--- config.mk ---
export PLATFORM = ihp-sg13g2
export DESIGN_NAME = seq_signed_divider
export DESIGN_NICKNAME = d
export VERILOG_FILES = /design/src/rtl/div_pkg.sv /design/src/rtl/div_abs_neg.sv /design/src/rtl/seq_signed_divider.sv
export SDC_FILE = /design/constraint.sdc
export NUM_CORES = 1
export LEC_CHECK = 0
export ABC_AREA = 1
export CORE_UTILIZATION = 50
export DETAILED_ROUTE_END_ITERATION = 8
export DONT_BUFFER_PORTS = 1
export PLACE_DENSITY = 0.73
export SLEW_MARGIN = 20
export SYNTH_ARGS = -nofsm -noshare
export SYNTH_HDL_FRONTEND = slang
export SYNTH_SLANG_ARGS = --single-unit
--- constraint.sdc ---
create_clock -name clk -period 2.8 [get_ports clk]
set_clock_uncertainty 0.1 [all_clocks]
set_input_delay 0.28 -clock clk [delete_from_list [all_inputs] [get_ports clk]]
set_output_delay 0.28 -clock clk [all_outputs]
set_load 0.05 [all_outputs]
--- src/rtl/div_pkg.sv ---
// rtl/div_pkg.sv - shared constants and state encoding for the sequential signed divider
package div_pkg;

  localparam int DIV_WIDTH   = 32;
  localparam int DIV_LATENCY = DIV_WIDTH + 2;
  localparam int DIV_CNT_W   = $clog2(DIV_WIDTH + 1);

  typedef enum logic [2:0] {
    ST_IDLE,
    ST_RUN,
    ST_SIGN,
    ST_DONE,
    ST_ZERO
  } div_state_e;

endpackage

--- src/rtl/div_abs_neg.sv ---
// rtl/div_abs_neg.sv - conditional two's-complement negate, modulo 2^WIDTH
module div_abs_neg #(
  parameter int WIDTH = 32
) (
  input  logic [WIDTH-1:0] a,
  input  logic             neg,
  output logic [WIDTH-1:0] y
);

  assign y = neg ? (~a + WIDTH'(1)) : a;

endmodule

--- src/rtl/seq_signed_divider.sv ---
// rtl/seq_signed_divider.sv - multicycle signed divider, restoring shift-subtract, one quotient bit per clock
module seq_signed_divider
  import div_pkg::*;
#(
  parameter int WIDTH = DIV_WIDTH
) (
  input  logic             clk,
  input  logic             reset,
  input  logic [WIDTH-1:0] dividend,
  input  logic [WIDTH-1:0] divisor,
  input  logic             div_init,
  output logic             div_stop,
  output logic             div_zero,
  output logic [WIDTH-1:0] hi_out,
  output logic [WIDTH-1:0] lo_out
);

  localparam int CNT_W = $clog2(WIDTH + 1);

  div_state_e       state_q, state_d;
  logic [CNT_W-1:0] cnt_q, cnt_d;
  logic [WIDTH-1:0] rem_q, rem_d;
  logic [WIDTH-1:0] quo_q, quo_d;
  logic [WIDTH-1:0] dvs_q, dvs_d;
  logic             q_neg_q, q_neg_d;
  logic             r_neg_q, r_neg_d;
  logic [WIDTH-1:0] hi_q, hi_d;
  logic [WIDTH-1:0] lo_q, lo_d;
  logic             div_stop_q, div_stop_d;
  logic             div_zero_q, div_zero_d;

  logic [WIDTH-1:0] dividend_mag, divisor_mag;
  logic [WIDTH-1:0] quo_fix, rem_fix;
  logic [WIDTH:0]   rem_sh;
  logic             rem_ge;

  div_abs_neg #(.WIDTH(WIDTH)) u_abs_dividend (
    .a(dividend), .neg(dividend[WIDTH-1]), .y(dividend_mag)
  );
  div_abs_neg #(.WIDTH(WIDTH)) u_abs_divisor (
    .a(divisor), .neg(divisor[WIDTH-1]), .y(divisor_mag)
  );
  div_abs_neg #(.WIDTH(WIDTH)) u_fix_quo (
    .a(quo_q), .neg(q_neg_q), .y(quo_fix)
  );
  div_abs_neg #(.WIDTH(WIDTH)) u_fix_rem (
    .a(rem_q), .neg(r_neg_q), .y(rem_fix)
  );

  always_comb begin
    state_d    = state_q;
    cnt_d      = cnt_q;
    rem_d      = rem_q;
    quo_d      = quo_q;
    dvs_d      = dvs_q;
    q_neg_d    = q_neg_q;
    r_neg_d    = r_neg_q;
    hi_d       = hi_q;
    lo_d       = lo_q;
    div_stop_d = 1'b0;
    div_zero_d = 1'b0;
    // quo_q doubles as the dividend shift register: its MSB feeds the remainder
    rem_sh     = {rem_q, quo_q[WIDTH-1]};
    rem_ge     = rem_sh >= {1'b0, dvs_q};

    case (state_q)
      ST_IDLE: begin
        if (div_init) begin
          quo_d   = dividend_mag;
          dvs_d   = divisor_mag;
          q_neg_d = dividend[WIDTH-1] ^ divisor[WIDTH-1];
          r_neg_d = dividend[WIDTH-1];
          rem_d   = '0;
          cnt_d   = '0;
          if (divisor == '0) begin
            state_d    = ST_ZERO;
            div_stop_d = 1'b1;
            div_zero_d = 1'b1;
          end else begin
            state_d = ST_RUN;
          end
        end
      end
      ST_RUN: begin
        // remainder stays below the divisor, so the low WIDTH bits hold the exact difference
        quo_d = {quo_q[WIDTH-2:0], rem_ge};
        rem_d = rem_ge ? (rem_sh[WIDTH-1:0] - dvs_q) : rem_sh[WIDTH-1:0];
        cnt_d = cnt_q + CNT_W'(1);
        if (cnt_q == CNT_W'(WIDTH - 1)) begin
          state_d = ST_SIGN;
        end
      end
      ST_SIGN: begin
        lo_d       = quo_fix;
        hi_d       = rem_fix;
        div_stop_d = 1'b1;
        state_d    = ST_DONE;
      end
      ST_DONE, ST_ZERO: begin
        state_d = ST_IDLE;
      end
      default: begin
        state_d = ST_IDLE;
      end
    endcase
  end

  always_ff @(posedge clk) begin
    if (reset) begin
      state_q    <= ST_IDLE;
      cnt_q      <= '0;
      rem_q      <= '0;
      quo_q      <= '0;
      dvs_q      <= '0;
      q_neg_q    <= 1'b0;
      r_neg_q    <= 1'b0;
      hi_q       <= '0;
      lo_q       <= '0;
      div_stop_q <= 1'b0;
      div_zero_q <= 1'b0;
    end else begin
      state_q    <= state_d;
      cnt_q      <= cnt_d;
      rem_q      <= rem_d;
      quo_q      <= quo_d;
      dvs_q      <= dvs_d;
      q_neg_q    <= q_neg_d;
      r_neg_q    <= r_neg_d;
      hi_q       <= hi_d;
      lo_q       <= lo_d;
      div_stop_q <= div_stop_d;
      div_zero_q <= div_zero_d;
    end
  end

  assign div_stop = div_stop_q;
  assign div_zero = div_zero_q;
  assign hi_out   = hi_q;
  assign lo_out   = lo_q;

endmodule

--- ihp-sg13g2_excerpts/config.mk ---
# Excerpt of ihp-sg13g2/config.mk
# A value set with ?= is a default, which the design's own settings replace.
export DONT_USE_CELLS += \
sg13g2_lgcp_1 \
sg13g2_sighold \
sg13g2_slgcp_1 \
sg13g2_dfrbp_2
export IO_PLACER_V ?= Metal2
export IO_PLACER_H ?= Metal3
export CORE_MARGIN ?= 17.5
export PLACE_DENSITY ?= 0.65
export MIN_ROUTING_LAYER    ?= Metal2
export MAX_ROUTING_LAYER    ?= Metal5
--- ihp-sg13g2_excerpts/tech.lef ---
# Excerpt of ihp-sg13g2/lef/sg13g2_tech.lef
LAYER Metal1
  TYPE ROUTING ;
  DIRECTION HORIZONTAL ;
  PITCH 0.42 ;
  WIDTH 0.16 ;
END Metal1
LAYER Metal2
  TYPE ROUTING ;
  DIRECTION VERTICAL ;
  PITCH 0.48 ;
  WIDTH 0.20 ;
END Metal2
LAYER Metal3
  TYPE ROUTING ;
  DIRECTION HORIZONTAL ;
  PITCH 0.42 ;
  WIDTH 0.20 ;
END Metal3
LAYER Metal4
  TYPE ROUTING ;
  DIRECTION VERTICAL ;
  PITCH 0.48 ;
  WIDTH 0.20 ;
END Metal4
LAYER Metal5
  TYPE ROUTING ;
  DIRECTION HORIZONTAL ;
  PITCH 0.42 ;
  WIDTH 0.20 ;
END Metal5
# Excerpt of ihp-sg13g2/lef/sg13g2_stdcell.lef
SITE CoreSite
  CLASS CORE ;
  SIZE 0.48 BY 3.78 ;
END CoreSite
--- ihp-sg13g2_excerpts/setRC.tcl ---
# Excerpt of ihp-sg13g2/setRC.tcl
# Resistance in kohm and capacitance in pF, per um of wire. Final timing uses extracted values instead.
set_layer_rc -layer Metal2 -resistance 2.53519E-03 -capacitance 1.69121E-04
set_layer_rc -layer Metal3 -resistance 1.54329E-03 -capacitance 1.82832E-04
set_layer_rc -layer Metal4 -resistance 6.31424E-04 -capacitance 1.66454E-04
set_layer_rc -layer Metal5 -resistance 6.84051E-04 -capacitance 8.57431E-05
set_wire_rc -signal -resistance 2.07259E-03 -capacitance 1.73072E-04
set_wire_rc -clock -resistance 2.48603E-03 -capacitance 1.44812E-04
--- ihp-sg13g2_excerpts/cells.lib ---
/* Parts of the Liberty data used for synthesis and timing (excerpt, values as in the source). It
   holds, for a selection of cell families, the type with the most instances after synthesis of run
   1. It also covers part of the worst setup path after layout of run 1. Delay tables are given for
   some arcs of that path, cut to the rows and columns near its slews and loads. Of an arc's
   conditions, only those that set its delay on the path are kept. Further tables are examples, with
   their first few index points only. Everything else is left out. */
/* ihp-sg13g2/lib/sg13g2_stdcell_typ_1p20V_25C.lib */
library (sg13g2_stdcell_typ_1p20V_25C) {
  delay_model : table_lookup;
  capacitive_load_unit (1,pf);
  leakage_power_unit : "1pW";
  time_unit : "1ns";
  voltage_unit : "1V";
  input_threshold_pct_fall : 50;
  input_threshold_pct_rise : 50;
  nom_temperature : 25;
  nom_voltage : 1.2;
  output_threshold_pct_fall : 50;
  output_threshold_pct_rise : 50;
  slew_lower_threshold_pct_fall : 20;
  slew_lower_threshold_pct_rise : 20;
  slew_upper_threshold_pct_fall : 80;
  slew_upper_threshold_pct_rise : 80;
  operating_conditions (sg13g2_stdcell_typ_1p20V_25C) {
    process : 1;
    temperature : 25;
    voltage : 1.2;
  }
  lu_table_template (TIMING_DELAY_7x7ds1) {
    variable_1 : input_net_transition;
    variable_2 : total_output_net_capacitance;
  }
  power_lut_template (passive_POWER_7x1ds1) {
    variable_1 : input_transition_time;
  }
  cell (sg13g2_a21oi_1) {
    area : 9.072;
    cell_leakage_power : 114.477;
    pin (Y) {
      direction : "output";
      function : "!((A1*A2)+B1)";
    }
    pin (A1) {
      direction : "input";
      capacitance : 0.00301392;
    }
    pin (A2) {
      direction : "input";
      capacitance : 0.00304949;
    }
    pin (B1) {
      direction : "input";
      capacitance : 0.00287829;
    }
  }
  cell (sg13g2_dfrbpq_1) {
    area : 48.9888;
    cell_leakage_power : 510.516;
    pin (Q) {
      direction : "output";
      function : "IQ";
    }
    pin (CLK) {
      direction : "input";
      capacitance : 0.00276968;
      internal_power () {
        rise_power (passive_POWER_7x1ds1) {
          index_1 ("0.0186, 0.0966, 0.174");
          values ( \
            "0.0110468, 0.0106605, 0.0106869" \
          );
        }
      }
    }
    pin (D) {
      direction : "input";
      capacitance : 0.00141962;
    }
    pin (RESET_B) {
      direction : "input";
      capacitance : 0.00508666;
    }
    ff (IQ,IQN) {
      clear : "RESET_B'";
      clocked_on : "CLK";
      next_state : "D";
    }
  }
  cell (sg13g2_inv_2) {
    area : 7.2576;
    pin (Y) {
      direction : "output";
      function : "!(A)";
      timing () {
        related_pin : "A";
        timing_sense : negative_unate;
        timing_type : combinational;
        cell_fall (TIMING_DELAY_7x7ds1) {
          index_1 ("0.0186, 0.0966, 0.174, 0.3294");
          index_2 ("0.001, 0.0468");
          values ( \
            "0.0173028, 0.0716669", \
            "0.0342181, 0.117249", \
            "0.0429622, 0.15119", \
            "0.0539328, 0.201876" \
          );
        }
      }
    }
    pin (A) {
      direction : "input";
      capacitance : 0.00567488;
    }
  }
  cell (sg13g2_nand2_1) {
    area : 7.2576;
    cell_leakage_power : 81.2456;
    pin (Y) {
      direction : "output";
      function : "!(A*B)";
    }
    pin (A) {
      direction : "input";
      capacitance : 0.00288593;
    }
    pin (B) {
      direction : "input";
      capacitance : 0.00297812;
    }
  }
  cell (sg13g2_nand2_2) {
    area : 10.8864;
    pin (Y) {
      direction : "output";
      function : "!(A*B)";
      timing () {
        related_pin : "A";
        timing_sense : negative_unate;
        timing_type : combinational;
        cell_fall (TIMING_DELAY_7x7ds1) {
          index_1 ("0.0186, 0.0966, 0.174");
          index_2 ("0.001, 0.0468");
          values ( \
            "0.027759, 0.128487", \
            "0.0486642, 0.169885", \
            "0.0604594, 0.205843" \
          );
        }
      }
    }
    pin (A) {
      direction : "input";
      capacitance : 0.00559162;
    }
    pin (B) {
      direction : "input";
      capacitance : 0.00571313;
    }
  }
  cell (sg13g2_nor2_1) {
    area : 7.2576;
    cell_leakage_power : 82.9235;
    pin (Y) {
      direction : "output";
      function : "!(A+B)";
    }
    pin (A) {
      direction : "input";
      capacitance : 0.00304068;
    }
    pin (B) {
      direction : "input";
      capacitance : 0.00291906;
    }
  }
  cell (sg13g2_nor3_2) {
    area : 16.3296;
    pin (Y) {
      direction : "output";
      function : "!(A+B+C)";
      timing () {
        related_pin : "C";
        timing_sense : negative_unate;
        timing_type : combinational;
        cell_rise (TIMING_DELAY_7x7ds1) {
          index_1 ("0.0186, 0.0966, 0.174");
          index_2 ("0.001, 0.0468, 0.078");
          values ( \
            "0.0462979, 0.253526, 0.390759", \
            "0.0695274, 0.282839, 0.420789", \
            "0.0837911, 0.313448, 0.451341" \
          );
        }
      }
    }
    pin (A) {
      direction : "input";
      capacitance : 0.00575969;
    }
    pin (B) {
      direction : "input";
      capacitance : 0.0057518;
    }
    pin (C) {
      direction : "input";
      capacitance : 0.00557185;
    }
  }
  cell (sg13g2_o21ai_1) {
    area : 9.072;
    cell_leakage_power : 126.64;
    pin (Y) {
      direction : "output";
      function : "!((A1+A2)*B1)";
      timing () {
        related_pin : "A2";
        timing_sense : negative_unate;
        timing_type : combinational;
        cell_rise (TIMING_DELAY_7x7ds1) {
          index_1 ("0.0186, 0.0966");
          index_2 ("0.001, 0.0234, 0.039");
          values ( \
            "0.0584838, 0.216364, 0.323736", \
            "0.0878974, 0.251992, 0.359716" \
          );
        }
      }
    }
    pin (A1) {
      direction : "input";
      capacitance : 0.00337155;
    }
    pin (A2) {
      direction : "input";
      capacitance : 0.0033406;
    }
    pin (B1) {
      direction : "input";
      capacitance : 0.00320963;
    }
  }
  cell (sg13g2_xnor2_1) {
    area : 14.5152;
    pin (Y) {
      direction : "output";
      function : "!(A^B)";
      timing () {
        related_pin : "B";
        timing_sense : positive_unate;
        timing_type : combinational;
        when : "A";
        cell_rise (TIMING_DELAY_7x7ds1) {
          index_1 ("0.0186, 0.0966, 0.174");
          index_2 ("0.001, 0.0234, 0.039");
          values ( \
            "0.0680719, 0.134896, 0.177704", \
            "0.100331, 0.168662, 0.211868", \
            "0.121679, 0.190904, 0.234317" \
          );
        }
      }
    }
    pin (A) {
      direction : "input";
      capacitance : 0.00562179;
    }
    pin (B) {
      direction : "input";
      capacitance : 0.00508831;
    }
  }
}
# The excerpt's cells in the synthesized netlist of run 1
[synth_cells_by_type] lib_cell="nand2_1" count=217 total_area_um2=1574.9
[synth_cells_by_type] lib_cell="a21oi_1" count=213 total_area_um2=1932.3
[synth_cells_by_type] lib_cell="o21ai_1" count=176 total_area_um2=1596.7
[synth_cells_by_type] lib_cell="dfrbpq_1" count=173 total_area_um2=8475.1
[synth_cells_by_type] lib_cell="nor2_1" count=114 total_area_um2=827.4
[synth_cells_by_type] lib_cell="xnor2_1" count=113 total_area_um2=1640.2
[synth_cells_by_type] lib_cell="nand2_2" count=19 total_area_um2=206.8
[synth_cells_by_type] lib_cell="inv_2" count=19 total_area_um2=137.9
[synth_cells_by_type] lib_cell="nor3_2" count=18 total_area_um2=293.9
[synth_cells_by_type] lib_cell="types not in the excerpt (27)" count=391 total_area_um2=3966.9
[synth_cells_by_type] lib_cell="total" count=1453 total_area_um2=20652.1

# Cell delays on the worst setup path of the routed design of run 1
# Loads are pin plus wire capacitance. Wire resistance can move a delay away from a plain table lookup.
[layout_launch] path_type="register to register" launch_clock_arrival_ns=0.3745
[layout_path_arcs] lib_cell="dfrbpq_2" pins="CLK->Q" edges="rise->fall" input_wire_delay_ns=0.0000 in_slew_ns=0.0266 output_load_pF=0.0190 cell_delay_ns=0.1950 t_out_ns=0.5694
[layout_path_arcs] lib_cell="inv_4" pins="A->Y" edges="fall->rise" input_wire_delay_ns=0.0003 in_slew_ns=0.0418 output_load_pF=0.0128 cell_delay_ns=0.0306 t_out_ns=0.6003
[layout_path_arcs] lib_cell="nand3_1" pins="C->Y" edges="rise->fall" input_wire_delay_ns=0.0002 in_slew_ns=0.0240 output_load_pF=0.0097 cell_delay_ns=0.1118 t_out_ns=0.7124
[layout_path_arcs] lib_cell="nand2b_2" pins="A_N->Y" edges="fall->fall" input_wire_delay_ns=0.0001 in_slew_ns=0.1002 output_load_pF=0.0131 cell_delay_ns=0.1510 t_out_ns=0.8635
[layout_path_arcs] lib_cell="nor3_2" pins="C->Y" edges="fall->rise" input_wire_delay_ns=0.0002 in_slew_ns=0.0604 output_load_pF=0.0078 cell_delay_ns=0.0901 t_out_ns=0.9539
[layout_path_arcs] lib_cell="nand3_1" pins="A->Y" edges="rise->fall" input_wire_delay_ns=0.0001 in_slew_ns=0.0885 output_load_pF=0.0075 cell_delay_ns=0.1094 t_out_ns=1.0634
[layout_path_arcs] lib_cell="nand2b_2" pins="A_N->Y" edges="fall->fall" input_wire_delay_ns=0.0001 in_slew_ns=0.0920 output_load_pF=0.0096 cell_delay_ns=0.1397 t_out_ns=1.2032
[layout_path_arcs] lib_cell="nor2_2" pins="B->Y" edges="fall->rise" input_wire_delay_ns=0.0001 in_slew_ns=0.0495 output_load_pF=0.0129 cell_delay_ns=0.0782 t_out_ns=1.2814
[layout_path_arcs] lib_cell="inv_2" pins="A->Y" edges="rise->fall" input_wire_delay_ns=0.0001 in_slew_ns=0.0726 output_load_pF=0.0126 cell_delay_ns=0.0477 t_out_ns=1.3292
[layout_path_arcs] lib_cell="nor3_2" pins="C->Y" edges="fall->rise" input_wire_delay_ns=0.0002 in_slew_ns=0.0335 output_load_pF=0.0113 cell_delay_ns=0.0974 t_out_ns=1.4268
[layout_path_arcs] lib_cell="nand2_2" pins="A->Y" edges="rise->fall" input_wire_delay_ns=0.0002 in_slew_ns=0.1077 output_load_pF=0.0098 cell_delay_ns=0.0743 t_out_ns=1.5013
[layout_path_arcs] lib_cell="nor2_2" pins="B->Y" edges="fall->rise" input_wire_delay_ns=0.0001 in_slew_ns=0.0543 output_load_pF=0.0097 cell_delay_ns=0.0694 t_out_ns=1.5708
[layout_path_arcs] lib_cell="(+9 left out)"
[layout_path_arcs] lib_cell="inv_2" pins="A->Y" edges="rise->fall" input_wire_delay_ns=0.0001 in_slew_ns=0.0713 output_load_pF=0.0126 cell_delay_ns=0.0473 t_out_ns=2.2622
[layout_path_arcs] lib_cell="nor3_2" pins="C->Y" edges="fall->rise" input_wire_delay_ns=0.0001 in_slew_ns=0.0331 output_load_pF=0.0134 cell_delay_ns=0.1070 t_out_ns=2.3693
[layout_path_arcs] lib_cell="nand2_2" pins="A->Y" edges="rise->fall" input_wire_delay_ns=0.0001 in_slew_ns=0.1200 output_load_pF=0.0140 cell_delay_ns=0.0886 t_out_ns=2.4580
[layout_path_arcs] lib_cell="nor2_2" pins="B->Y" edges="fall->rise" input_wire_delay_ns=0.0002 in_slew_ns=0.0672 output_load_pF=0.0128 cell_delay_ns=0.0840 t_out_ns=2.5421
[layout_path_arcs] lib_cell="nand2_2" pins="A->Y" edges="rise->fall" input_wire_delay_ns=0.0002 in_slew_ns=0.0746 output_load_pF=0.0144 cell_delay_ns=0.0764 t_out_ns=2.6186
[layout_path_arcs] lib_cell="nor2_2" pins="B->Y" edges="fall->rise" input_wire_delay_ns=0.0002 in_slew_ns=0.0611 output_load_pF=0.0109 cell_delay_ns=0.0756 t_out_ns=2.6944
[layout_path_arcs] lib_cell="inv_2" pins="A->Y" edges="rise->fall" input_wire_delay_ns=0.0001 in_slew_ns=0.0666 output_load_pF=0.0040 cell_delay_ns=0.0325 t_out_ns=2.7270
[layout_path_arcs] lib_cell="o21ai_1" pins="A2->Y" edges="fall->rise" input_wire_delay_ns=0.0000 in_slew_ns=0.0206 output_load_pF=0.0141 cell_delay_ns=0.1515 t_out_ns=2.8785
[layout_path_arcs] lib_cell="inv_2" pins="A->Y" edges="rise->fall" input_wire_delay_ns=0.0001 in_slew_ns=0.1686 output_load_pF=0.0060 cell_delay_ns=0.0540 t_out_ns=2.9327
[layout_path_arcs] lib_cell="a21oi_2" pins="B1->Y" edges="fall->rise" input_wire_delay_ns=0.0000 in_slew_ns=0.0381 output_load_pF=0.0082 cell_delay_ns=0.0685 t_out_ns=3.0012
[layout_path_arcs] lib_cell="xnor2_1" pins="B->Y" edges="rise->rise" input_wire_delay_ns=0.0001 in_slew_ns=0.0645 output_load_pF=0.0046 cell_delay_ns=0.0980 t_out_ns=3.0994
[layout_path_arcs] lib_cell="a21oi_1" pins="A1->Y" edges="rise->fall" input_wire_delay_ns=0.0000 in_slew_ns=0.0748 output_load_pF=0.0046 cell_delay_ns=0.0770 t_out_ns=3.1764
[layout_capture] arrival_ns=3.1764 t_required_ns=2.9503 path_slack_ns=-0.2261

==> results.tsv, run 1 <==
metric	value	unit
outcome	finished with violations	
failing checks	hold timing, fanout limit, setup timing	
Layout Nets	2068	
Worst Hold Path EP	div_stop$_SDFF_PP0_	
DRT Pass-1 Iters	5	
Post-Syn Area	20700	um2
Synth Register Bits	173	
post-layout min period	3.03	ns
Max Transition Viols Final	0	
Die W	238	um
Critical Path Slowest Stage Cell	dfrbpq_2	
total CTS buffers	49	
Inserted Diodes	0	
hpwl dp	31.7	mm
RePlAce Congestion	0.501	
Yosys top cell by area	dfrbpq_1	
dpl ws	-0.190	ns
r2r setup slk	-0.23	ns
Clock Latency Late Sink	0.37	ns
vias in the first global route	11000	
Placed Area	22300	um2
Worst Path Buf+Inv	9	
Area Overhead vs Synth	29.7	%
DRC viols	0	
CP arrival	3.18	ns
layout cell share with drive strength beyond 1	13.9	%
pin count of the biggest net entering global routing	71	
Crit Path Max Fanout	2	
register area	8480	um2
area share of the largest cell type after synthesis	41.0	%
# port buffers	0	
LEAKAGE	1.04	uW
fillers	2000	
core outline area	40600	um2
num ports	133	
cell with the most instances after synthesis	nand2_1	
r2r startpoint	quo_q[2]$_SDFFE_PP0P_	
kind of cell adding the most delay to the critical path	simple AND/OR/NAND/NOR gates	
crit-path max cell delay	0.19	ns
Hold Crit Class	in -> reg	
CTS tree	built	
Synth Flop Type	dfrbpq_1	
critical path startpoint category	flip-flop	
Max VDD drop	0.0126	V
Rel. slew slack	83.2	%
CP endpoint kind	flip-flop	
Period Utilization, post-route	108	%
Final WS setup	-0.226	ns
Crit Reg-Reg Endpoint	lo_out[31]$_SDFFE_PP0P_	
WP data required	2.95	ns
Overflow after GRT	0	
Clock Sinks	173	
Multi-input gate area	10700	um2
antenna viol nets, final	0	
sequential fraction of the synthesis area	41.0	%
H-Tree Depth	5	
Iteration-0 DRC Markers	733	
Max-cap violations	0	
hold path start	divisor[31]	
RSZ-0062 raised after global routing	true	
yosys warns	1	
Power Total	11800	uW
worst hold stages	3	
max-fanout violation count	2	
Slew @ Worst Pin	0.422	ns
Mapped Cells	1453	
final WL	49.5	mm
Well Taps	0	
CTS Root Cell	buf_8	
clk slew on worst S/H paths	0.03	ns
initial antenna violation count	0	
PwrDens	442	nW/um2
design area	26800	um2
routed vias/inst	5.71	
final hold slack	-0.0128	ns
DR WL/cell	24.6	um
fmax	0.330	GHz
largest cells by area after synthesis	dfrbpq_1 41%, a21oi_1 9.4%, xnor2_1 7.9%	
first-pass GRT wire length	74.2	mm
Commonest cells post-synth	217 x nand2_1, 213 x a21oi_1, 176 x o21ai_1, 173 x dfrbpq_1, 114 x nor2_1	
Starting Density	50.9	%
die area	56800	um2
R2R cell count	32	
synth unique cells	36	
cell row count	53	
Synth Area per Inst	14.2	um2
kind of critical path	reg -> reg	
via count	11500	
CTS max path bufs	3	
Fin. Hold Viols	1	
Die Height	238	um
gr usage total	11.0	%
# setup viols final	32	
-- worst register-to-register path: cells and delay by family, from the launching register on --
kind | cells | stage delay (ns)
AO/OA/AOI/OAI | 3 | 0.30
XOR/XNOR | 1 | 0.10
buffers and inverters | 9 | 0.40
flip-flops | 1 | 0.19
AND/OR/NAND/NOR | 19 | 1.81
-- flip-flops by register name, summed over array words and instances (netlist names) --
name / count
cnt_q: 6
r_neg_q: 1
lo_out: 32
div_zero: 1
hi_out: 32
q_neg_q: 1
quo_q: 32
div_stop: 1
rem_q: 32
dvs_q: 32
state_q: 3
-- layer usage --
layer	routed length, um	share of wire, %	track usage [%]	up-vias
Metal5	10	0.020	0	-
Metal1	-	-	-	5840
Metal3	20500	41	16.4	434
Metal4	3160	6.4	1.45	4
Metal2	25800	52	27.4	5217
-- stage by stage --
stage | std cells | utilization (%) | setup TNS, ns
2_1_floorplan | 1625 | - | 0
3_3_place_gp | 1722 | 54.9 | -0.335
3_5_place_dp | 1722 | 54.9 | -2.90
4_1_cts | 1962 | 63.6 | -0.0861
5_1_grt | 2012 | 66.0 | -17.38
6_report | 2012 | 66.0 | -2.81
-- cell type report --
type / count / share of cell area [%]
clock inverter: 13 / 0.264
multi-input combinational: 1069 / 40.1
clock buffer: 49 / 5.61
timing repair buffer: 412 / 14.8
tie: 173 / 4.69
inverter: 123 / 2.87
sequential: 173 / 31.7
-- what timing repair did --
action                                  4_1_cts  5_1_grt
resized for setup                            29      105
setup buffers                               118       92
gates cloned                                  0        0
hold buffers                                 61        5
hold endpoints to repair                    101       44
pin swaps                                    12       78
endpoints found under the setup margin       40       63
-- report_power, final --
part           internal [uW]  switching (uW)
Combinational           2510            2670
Sequential              3780             335
Clock                   1710             849
-- worst max path at each step --
stage | cells after the start | endpoint | startpoint
2_1_floorplan | 27 | quo_q[31]$_SDFFE_PP0P_ | dividend[1]
3_3_place_gp | 31 | state_q[0]$_SDFFE_PP0P_ | divisor[2]
3_5_place_dp | 31 | state_q[0]$_SDFFE_PP0P_ | divisor[2]
5_1_grt | 32 | lo_out[31]$_SDFFE_PP0P_ | quo_q[2]$_SDFFE_PP0P_
6_report | 32 | lo_out[31]$_SDFFE_PP0P_ | quo_q[2]$_SDFFE_PP0P_
4_1_cts | 27 | hi_out[31]$_SDFFE_PP0P_ | rem_q[0]$_SDFFE_PP0P_
-- cell usage in the layout, fill, tap and decap left out, drive strengths merged --
master	n
nor2b	13
nand2	236
nor3	27
or3	1
tiehi	173
nor4	1
nor2	139
xor2	37
inv	136
dfrbpq	173
o21ai	176
nand2b	32
dlygate4sd3	59
or2	3
and2	1
a221oi	2
nand3b	4
a22oi	32
a21oi	215
a21o	11
nand4	2
xnor2	113
nand3	24
buf	402
-- kinds of logic after synthesis --
| kind of cell | after synthesis | synth area share (%) |
|---|---|---|
| and+or+nand+nor | 483 | 19.8 |
| AOI/OAI and AO/OA | 436 | 19.7 |
| buffers and inverters | 210 | 8.86 |
| DFF | 173 | 41.0 |
| xor gates and xnor gates | 150 | 10.5 |
| other | 1 | 0.0351 |
Power figures use the tool's default switching activity.
==> run 2: changes to the inputs <==
--- a/config.mk
+++ b/config.mk
@@ -5,11 +5,12 @@
 export SDC_FILE = /design/constraint.sdc
 export NUM_CORES = 1
 export LEC_CHECK = 0
-export ABC_AREA = 1
+export CAP_MARGIN = 30
 export CORE_UTILIZATION = 50
 export DETAILED_ROUTE_END_ITERATION = 8
 export DONT_BUFFER_PORTS = 1
 export PLACE_DENSITY = 0.73
+export SKIP_LAST_GASP = 1
 export SLEW_MARGIN = 20
 export SYNTH_ARGS = -nofsm -noshare
 export SYNTH_HDL_FRONTEND = slang
==> results.tsv, run 2 <==
metric	value	unit	change
Area Overhead vs Synth	16.7	%	was 29.7%
clk slew on worst S/H paths	0.03	ns	about the same
final WL	44.5	mm	was 49.5 mm
routing usage on Metal4	0.304	%	was 1.45%
Inserted Diodes	0		unchanged
hpwl dp	32.5	mm	was 31.7 mm
Die Height	240	um	was 238 um
kind of cell adding the most delay to the critical path	simple AND/OR/NAND/NOR gates		unchanged
Clock Power Share	38.1	%	was 21.6%
sequential fraction of the synthesis area	40.4	%	was 41.0%
DRT Pass-1 Iters	5		unchanged
DR WL/cell	25.4	um	was 24.6 um
Max VDD drop	0.00471	V	was 0.0126 V
Commonest cells post-synth	187 x nor2_1, 173 x dfrbpq_1, 151 x nand2_1, 144 x o21ai_1, 142 x xnor2_1		was 217 x nand2_1, 213 x a21oi_1, 176 x o21ai_1, 173 x dfrbpq_1, 114 x nor2_1
Final WS setup	0.304	ns	was -0.226 ns
Synth Flop Type	dfrbpq_1		unchanged
fillers	2144		was 2000
RePlAce Congestion	0.511		was 0.501
critical path startpoint category	primary input		was flip-flop
largest cells by area after synthesis	dfrbpq_1 40%, xnor2_1 9.8%, nor2_1 6.5%		was dfrbpq_1 41%, a21oi_1 9.4%, xnor2_1 7.9%
total CTS buffers	49		unchanged
CP arrival	2.64	ns	was 3.18 ns
Iteration-0 DRC Markers	609		was 733
num ports	133		unchanged
Synth Register Bits	173		unchanged
worst hold stages	4		was 3
DRC viols	0		unchanged
most common cell after layout, fill and taps aside	nor2_1		was buf_1
Layout Nets	1804		was 2068
layout cell share with drive strength beyond 1	5.38	%	was 13.9%
Crit Reg-Reg Endpoint	rem_q[28]$_SDFFE_PP0P_		was lo_out[31]$_SDFFE_PP0P_
r2r startpoint	rem_q[19]$_SDFFE_PP0P_		was quo_q[2]$_SDFFE_PP0P_
register area	8480	um2	about the same
Power Total	6740	uW	was 11800 uW
max-fanout violation count	1		was 2
antenna viol nets, final	0		unchanged
Metal4 wire len	1.62	mm	was 3.16 mm
first-pass GRT wire length	68.4	mm	was 74.2 mm
hold path start	dividend[31]		was divisor[31]
# setup viols final	0		was 32
routed vias/inst	6.01		was 5.71
gr usage total	10.0	%	was 11.0%
Pint	5440	uW	was 8000 uW
Critical Path Slowest Stage Cell	dlygate4sd3_1		was dfrbpq_2
Multi-input gate area	11200	um2	was 10700 um2
Well Taps	0		unchanged
CP endpoint kind	flip-flop		unchanged
Metal3 wire length	20.6	mm	was 20.5 mm
dpl ws	0.228	ns	was -0.190 ns
CTS tree	built		unchanged
Die W	240	um	was 238 um
Synth Area per Inst	14.3	um2	was 14.2 um2
cell with the most instances after synthesis	nor2_1		was nand2_1
synth unique cells	39		was 36
pin count of the biggest net entering global routing	114		was 71
combinational share of power	9.7	%	was 43.7%
R2R cell count	13		was 32
Worst Hold Path EP	quo_q[27]$_SDFFE_PP0P_		was div_stop$_SDFF_PP0_
H-Tree Depth	5		unchanged
Max Transition Viols Final	0		unchanged
post-route Metal2 wirelength	22.2	mm	was 25.8 mm
LEAKAGE	1.16	uW	was 1.04 uW
Overflow after GRT	0		unchanged
CP Cell Sequence	or4_1, nor4_2, nand2b_2, or4_1, or4_1, nor3_2, nand2_2, or4_1, nor4_2, nor2b_2, a21oi_1, dlygate4sd3_1, nor4_2		
via count	10500		was 11500
vias in the first global route	10200		was 11000
kind of critical path	in -> reg		was reg -> reg
r2r setup slk	0.33	ns	was -0.23 ns
crit-path max cell delay	0.40	ns	was 0.19 ns
Starting Density	51.3	%	was 50.9%
Yosys top cell by area	dfrbpq_1		unchanged
Resized Gates After CTS	0		was 29
# port buffers	0		unchanged
cell row count	53		unchanged
Post-CTS Setup Inserts	0		was 118
PwrDens	276	nW/um2	was 442 nW/um2
yosys warns	1		unchanged
Period Utilization, post-route	89.1	%	was 108%
Rel. slew slack	81.7	%	was 83.2%
switching portion of total power	19.3	%	was 32.5%
Slew @ Worst Pin	0.459	ns	was 0.422 ns
Switching Power	1300	uW	was 3850 uW
outcome	finished with violations		unchanged
failing checks	fanout limit		was hold timing, fanout limit, setup timing
Clock Sinks	173		unchanged
commonest cells after routing, fill and taps aside	187 x nor2_1, 173 x dfrbpq_1, 173 x tiehi		was 323 x buf_1, 178 x a21oi_1, 176 x o21ai_1
Metal2 GRT Util	24.3	%	was 27.4%
Mapped Cells	1470		was 1453
Levels on crit path	13		was 32
CTS max path bufs	3		unchanged
Hold Crit Class	in -> reg		unchanged
area share of the largest cell type after synthesis	40.4	%	was 41.0%
Post-Syn Area	21000	um2	was 20700 um2
initial antenna violation count	0		unchanged
die area	57500	um2	was 56800 um2
GRT Metal3 Usage	16.3	%	was 16.4%
post-layout min period	2.50	ns	was 3.03 ns
Max-cap violations	0		unchanged
CTS Root Cell	buf_8		unchanged
CP most frequent cell	or4_1		
busiest grt layer	Metal2		unchanged
Worst Path Buf+Inv	1		was 9
Flop pwr share	52.2	%	was 34.7%
setup tns final	0	ns	was -2.81 ns
Fin. Hold Viols	0		was 1
RSZ-0062 raised after global routing	false		was true
core outline area	40900	um2	was 40600 um2
Crit Path Max Fanout	5		was 2
Clock Latency Late Sink	0.38	ns	was 0.37 ns
fmax	0.401	GHz	was 0.330 GHz
WP data required	2.94	ns	was 2.95 ns
## run 2: cell types whose count changed after synthesis, moves of 29 or more
cell	change
nor2_1	+73
a21oi_1	-122
nand2b_1	+32
nand2_1	-66
xnor2_1	+29
o21ai_1	-32
nor3_1	+70
inv_1	-61
buf_1	+39
## run 2: layout make-up
| type | count | share of cell area, % |
|---|---|---|
| Inverter | 40 | 0.898 |
| Clock buffer | 49 | 6.15 |
| Sequential cell | 173 | 34.7 |
| Multi-Input combinational cell | 1130 | 45.6 |
| Tie cell | 173 | 5.13 |
| Clock inverter | 13 | 0.289 |
| Timing Repair Buffer | 170 | 7.25 |
## run 2: through the flow
step	hold slack [ns]	utilization, %	instances	instance area [um2]
2_1_floorplan	0.174	-	1642	22200
3_3_place_gp	0.202	53.3	1608	21800
3_5_place_dp	0.210	53.3	1608	21800
4_1_cts	0.00482	59.4	1727	24300
5_1_grt	0.00329	59.8	1748	24500
6_report	0.0126	59.8	1748	24500
## run 2: cells by family (layout without fill, tap and decap cells)
kind of cell / after synthesis / after routing / share of synthesized area [%]
flip-flops: 173 / 173 / 40.4
other: 1 / 173 / 0.0346
XOR/XNOR: 170 / 170 / 11.8
buffers and inverters: 166 / 272 / 6.28
AND/OR/NAND/NOR: 654 / 654 / 27.2
AO/OA/AOI/OAI: 303 / 303 / 14.0
multiplexers: 3 / 3 / 0.260
## run 2: worst max-delay path by stage
stage | from | to
after floorplan | dividend[1] | quo_q[30]$_SDFFE_PP0P_
after global placement | divisor[0] | dvs_q[28]$_SDFFE_PP0P_
after global routing | rem_q[7]$_SDFFE_PP0P_ | rem_q[26]$_SDFFE_PP0P_
after CTS | divisor[0] | div_stop$_SDFF_PP0_
final | divisor[0] | div_stop$_SDFF_PP0_
after detailed placement | dividend[1] | quo_q[30]$_SDFFE_PP0P_
## run 2: what timing repair did
action | CTS | global route
setup endpoints to repair | 0 | 0
hold buffers | 57 | 1
endpoints found under the hold margin | 123 | 1
## run 2: tightest hold or removal path: cells and delay by family
family                    cells  cell delay [ns]
xor gates and xnor gates      1             0.05
and+or+nand+nor               2             0.07
AOI/OAI and AO/OA             1             0.04
## run 2: routing by layer
| metal | part of all wire, % | up-vias |
|---|---|---|
| Metal5 | 0.0067 | - |
| Metal4 | 3.6 | 2 |
| Metal2 | 50 | 4800 |
| Metal1 | - | 5417 |
| Metal3 | 46 | 285 |
## run 2: power by group through the flow
stage	Clock (uW)	Combinational, uW	Sequential (uW)
after floorplan	0	497	3510
after global placement	0	551	3550
after detailed placement	0	559	3550
after CTS	2580	639	3520
after global routing	2700	727	3530
final	2570	653	3520
==> run 3: changes to the inputs <==
--- a/config.mk
+++ b/config.mk
@@ -6,12 +6,11 @@
 export NUM_CORES = 1
 export LEC_CHECK = 0
 export CAP_MARGIN = 30
-export CORE_UTILIZATION = 50
+export CORE_UTILIZATION = 45
 export DETAILED_ROUTE_END_ITERATION = 8
 export DONT_BUFFER_PORTS = 1
-export PLACE_DENSITY = 0.73
+export PLACE_DENSITY = 0.67
 export SKIP_LAST_GASP = 1
-export SLEW_MARGIN = 20
 export SYNTH_ARGS = -nofsm -noshare
 export SYNTH_HDL_FRONTEND = slang
 export SYNTH_SLANG_ARGS = --single-unit
==> results.tsv, run 3 (synthesis gave the netlist of run 2 again) <==
metric	value	unit	change
die area	62900	um2	was 57500 um2
RSZ-0062 raised after global routing	false		unchanged
via count	10400		was 10500
DR WL/cell	26.2	um	was 25.4 um
# port buffers	0		unchanged
Crit Path Max Fanout	7		was 5
Fin. Hold Viols	0		unchanged
RePlAce Congestion	0.505		was 0.511
gr usage total	9.48	%	was 10.0%
first-pass GRT wire length	70.1	mm	was 68.4 mm
final WL	45.8	mm	was 44.5 mm
Well Taps	0		unchanged
pin count of the biggest net entering global routing	114		unchanged
fin util	53.6	%	was 59.8%
outcome	finished with violations		unchanged
antenna viol nets, final	0		unchanged
DRC viols	0		unchanged
routed vias/inst	5.97		was 6.01
Overflow after GRT	0		unchanged
placed cell count	1607		was 1608
Max VDD drop	0.00615	V	was 0.00471 V
Hold Crit Class	in -> reg		unchanged
commonest cells after routing, fill and taps aside	187 x nor2_1, 173 x dfrbpq_1, 173 x tiehi		unchanged
cell row count	56		was 53
Resized Gates After CTS	0		unchanged
LEAKAGE	1.45	uW	was 1.16 uW
initial antenna violation count	0		unchanged
failing checks	fanout limit		unchanged
Clock Latency Late Sink	0.38	ns	about the same
vias in the first global route	10400		was 10200
Power Total	6730	uW	was 6740 uW
post-layout min period	2.55	ns	was 2.50 ns
# setup viols final	0		unchanged
Layout Nets	1800		was 1804
post-route Metal2 wirelength	23.6	mm	was 22.2 mm
PwrDens	275	nW/um2	was 276 nW/um2
Post-CTS Setup Inserts	0		unchanged
Rel. slew slack	84.8	%	was 81.7%
hpwl dp	33.5	mm	was 32.5 mm
setup tns final	0	ns	unchanged
most common cell after layout, fill and taps aside	nor2_1		unchanged
Critical Path Slowest Stage Cell	nand4_1		was dlygate4sd3_1
H-Tree Depth	5		unchanged
CTS max path bufs	3		unchanged
Metal4 wire len	1.10	mm	was 1.62 mm
crit-path max cell delay	0.29	ns	was 0.40 ns
Slew @ Worst Pin	0.381	ns	was 0.459 ns
CP most frequent cell	nor4_2		was or4_1
critical path startpoint category	flip-flop		was primary input
Final WS setup	0.246	ns	was 0.304 ns
Layout Cells excl Fill	1744		was 1748
WP data required	2.95	ns	was 2.94 ns
Die Height	251	um	was 240 um
Inserted Diodes	0		unchanged
CTS Root Cell	buf_8		unchanged
Iteration-0 DRC Markers	657		was 609
Max-cap violations	0		unchanged
Max Transition Viols Final	0		unchanged
Period Utilization, post-route	91.2	%	was 89.1%
Hold Buf Count CTS	55		was 57
DRT Pass-1 Iters	5		unchanged
total CTS buffers	49		unchanged
CP endpoint kind	flip-flop		unchanged
kind of critical path	reg -> reg		was in -> reg
Worst Path Buf+Inv	0		was 1
Starting Density	45.9	%	was 51.3%
Die W	251	um	was 240 um
num ports	133		unchanged
layout cell share with drive strength beyond 1	5.50	%	was 5.38%
fillers	2602		was 2144
Multi-input gate area	11200	um2	unchanged
core outline area	45600	um2	was 40900 um2
fmax	0.392	GHz	was 0.401 GHz
Clock Sinks	173		unchanged
dpl ws	0.216	ns	was 0.228 ns
CTS tree	built		unchanged
CP Cell Sequence	or4_1, nor4_2, nand4_1, nor4_2, nand3_1, nor3_2, and2_1, nand2b_2, or2_1, o21ai_1, xor2_1, a21oi_1		was or4_1, nor4_2, nand2b_2, or4_1, or4_1, nor3_2, nand2_2, or4_1, nor4_2, nor2b_2, a21oi_1, dlygate4sd3_1, nor4_2
kind of cell adding the most delay to the critical path	simple AND/OR/NAND/NOR gates		unchanged
CP arrival	2.70	ns	was 2.64 ns
register area	8480	um2	unchanged
Area Overhead vs Synth	16.7	%	about the same
max-fanout violation count	1		unchanged
clk slew on worst S/H paths	0.03	ns	about the same
Metal3 wire length	21.0	mm	was 20.6 mm
-- run 3: cell types whose count changed in the layout (fill, tap and decap cells not counted) --
cell           before  now
buf_2               3    2
buf_1             108  105
buf_8              33   36
dlygate4sd3_1      58   55
-- run 3: final cells by class --
class	instances	area share [%]
Multi-Input combinational cell	1130	45.6
Sequential cell	173	34.7
Timing Repair Buffer	166	7.21
Clock buffer	49	6.15
Tie cell	173	5.14
Inverter	40	0.898
Clock inverter	13	0.289
-- run 3: report_power, final --
part | total [uW] | internal (uW) | switching, uW
Sequential | 3520 | 3450 | 67.0
Clock | 2560 | 1710 | 847
Combinational | 654 | 280 | 374
Total | 6730 | 5440 | 1290
-- run 3: worst min-delay path, cell delays in order --
cell and delay (ns):
nand2b_1 0.03, or4_1 0.07, a221oi_1 0.06
-- run 3: metrics by stage --
step / hold WS, ns / instance area (um2)
2_1_floorplan: 0.174 / 22200
3_3_place_gp: 0.198 / 21800
3_5_place_dp: 0.208 / 21800
4_1_cts: 0.000554 / 24300
5_1_grt: 0.0104 / 24400
6_report: 0.00679 / 24400
-- run 3: path summary, 6_finish.rpt --
kind	startpoint	to	slack [ns]	cells past startpoint
worst max-delay path	rem_q[1]$_SDFFE_PP0P_	hi_out[31]$_SDFFE_PP0P_	0.25	12
worst min-delay path	dividend[31]	quo_q[31]$_SDFFE_PP0P_	0.007	3
worst max register to register	rem_q[1]$_SDFFE_PP0P_	hi_out[31]$_SDFFE_PP0P_	0.25	12
worst min register to register	dvs_q[0]$_SDFFE_PP0P_	dvs_q[0]$_SDFFE_PP0P_	0.21	2
-- run 3: routing by layer --
metal	GRT usage (%)	vias up	share of wire [%]
Metal5	0	-	0.013
Metal2	22.8	4786	52
Metal3	15.8	224	46
Metal1	-	5405	-
Metal4	0	2	2.4
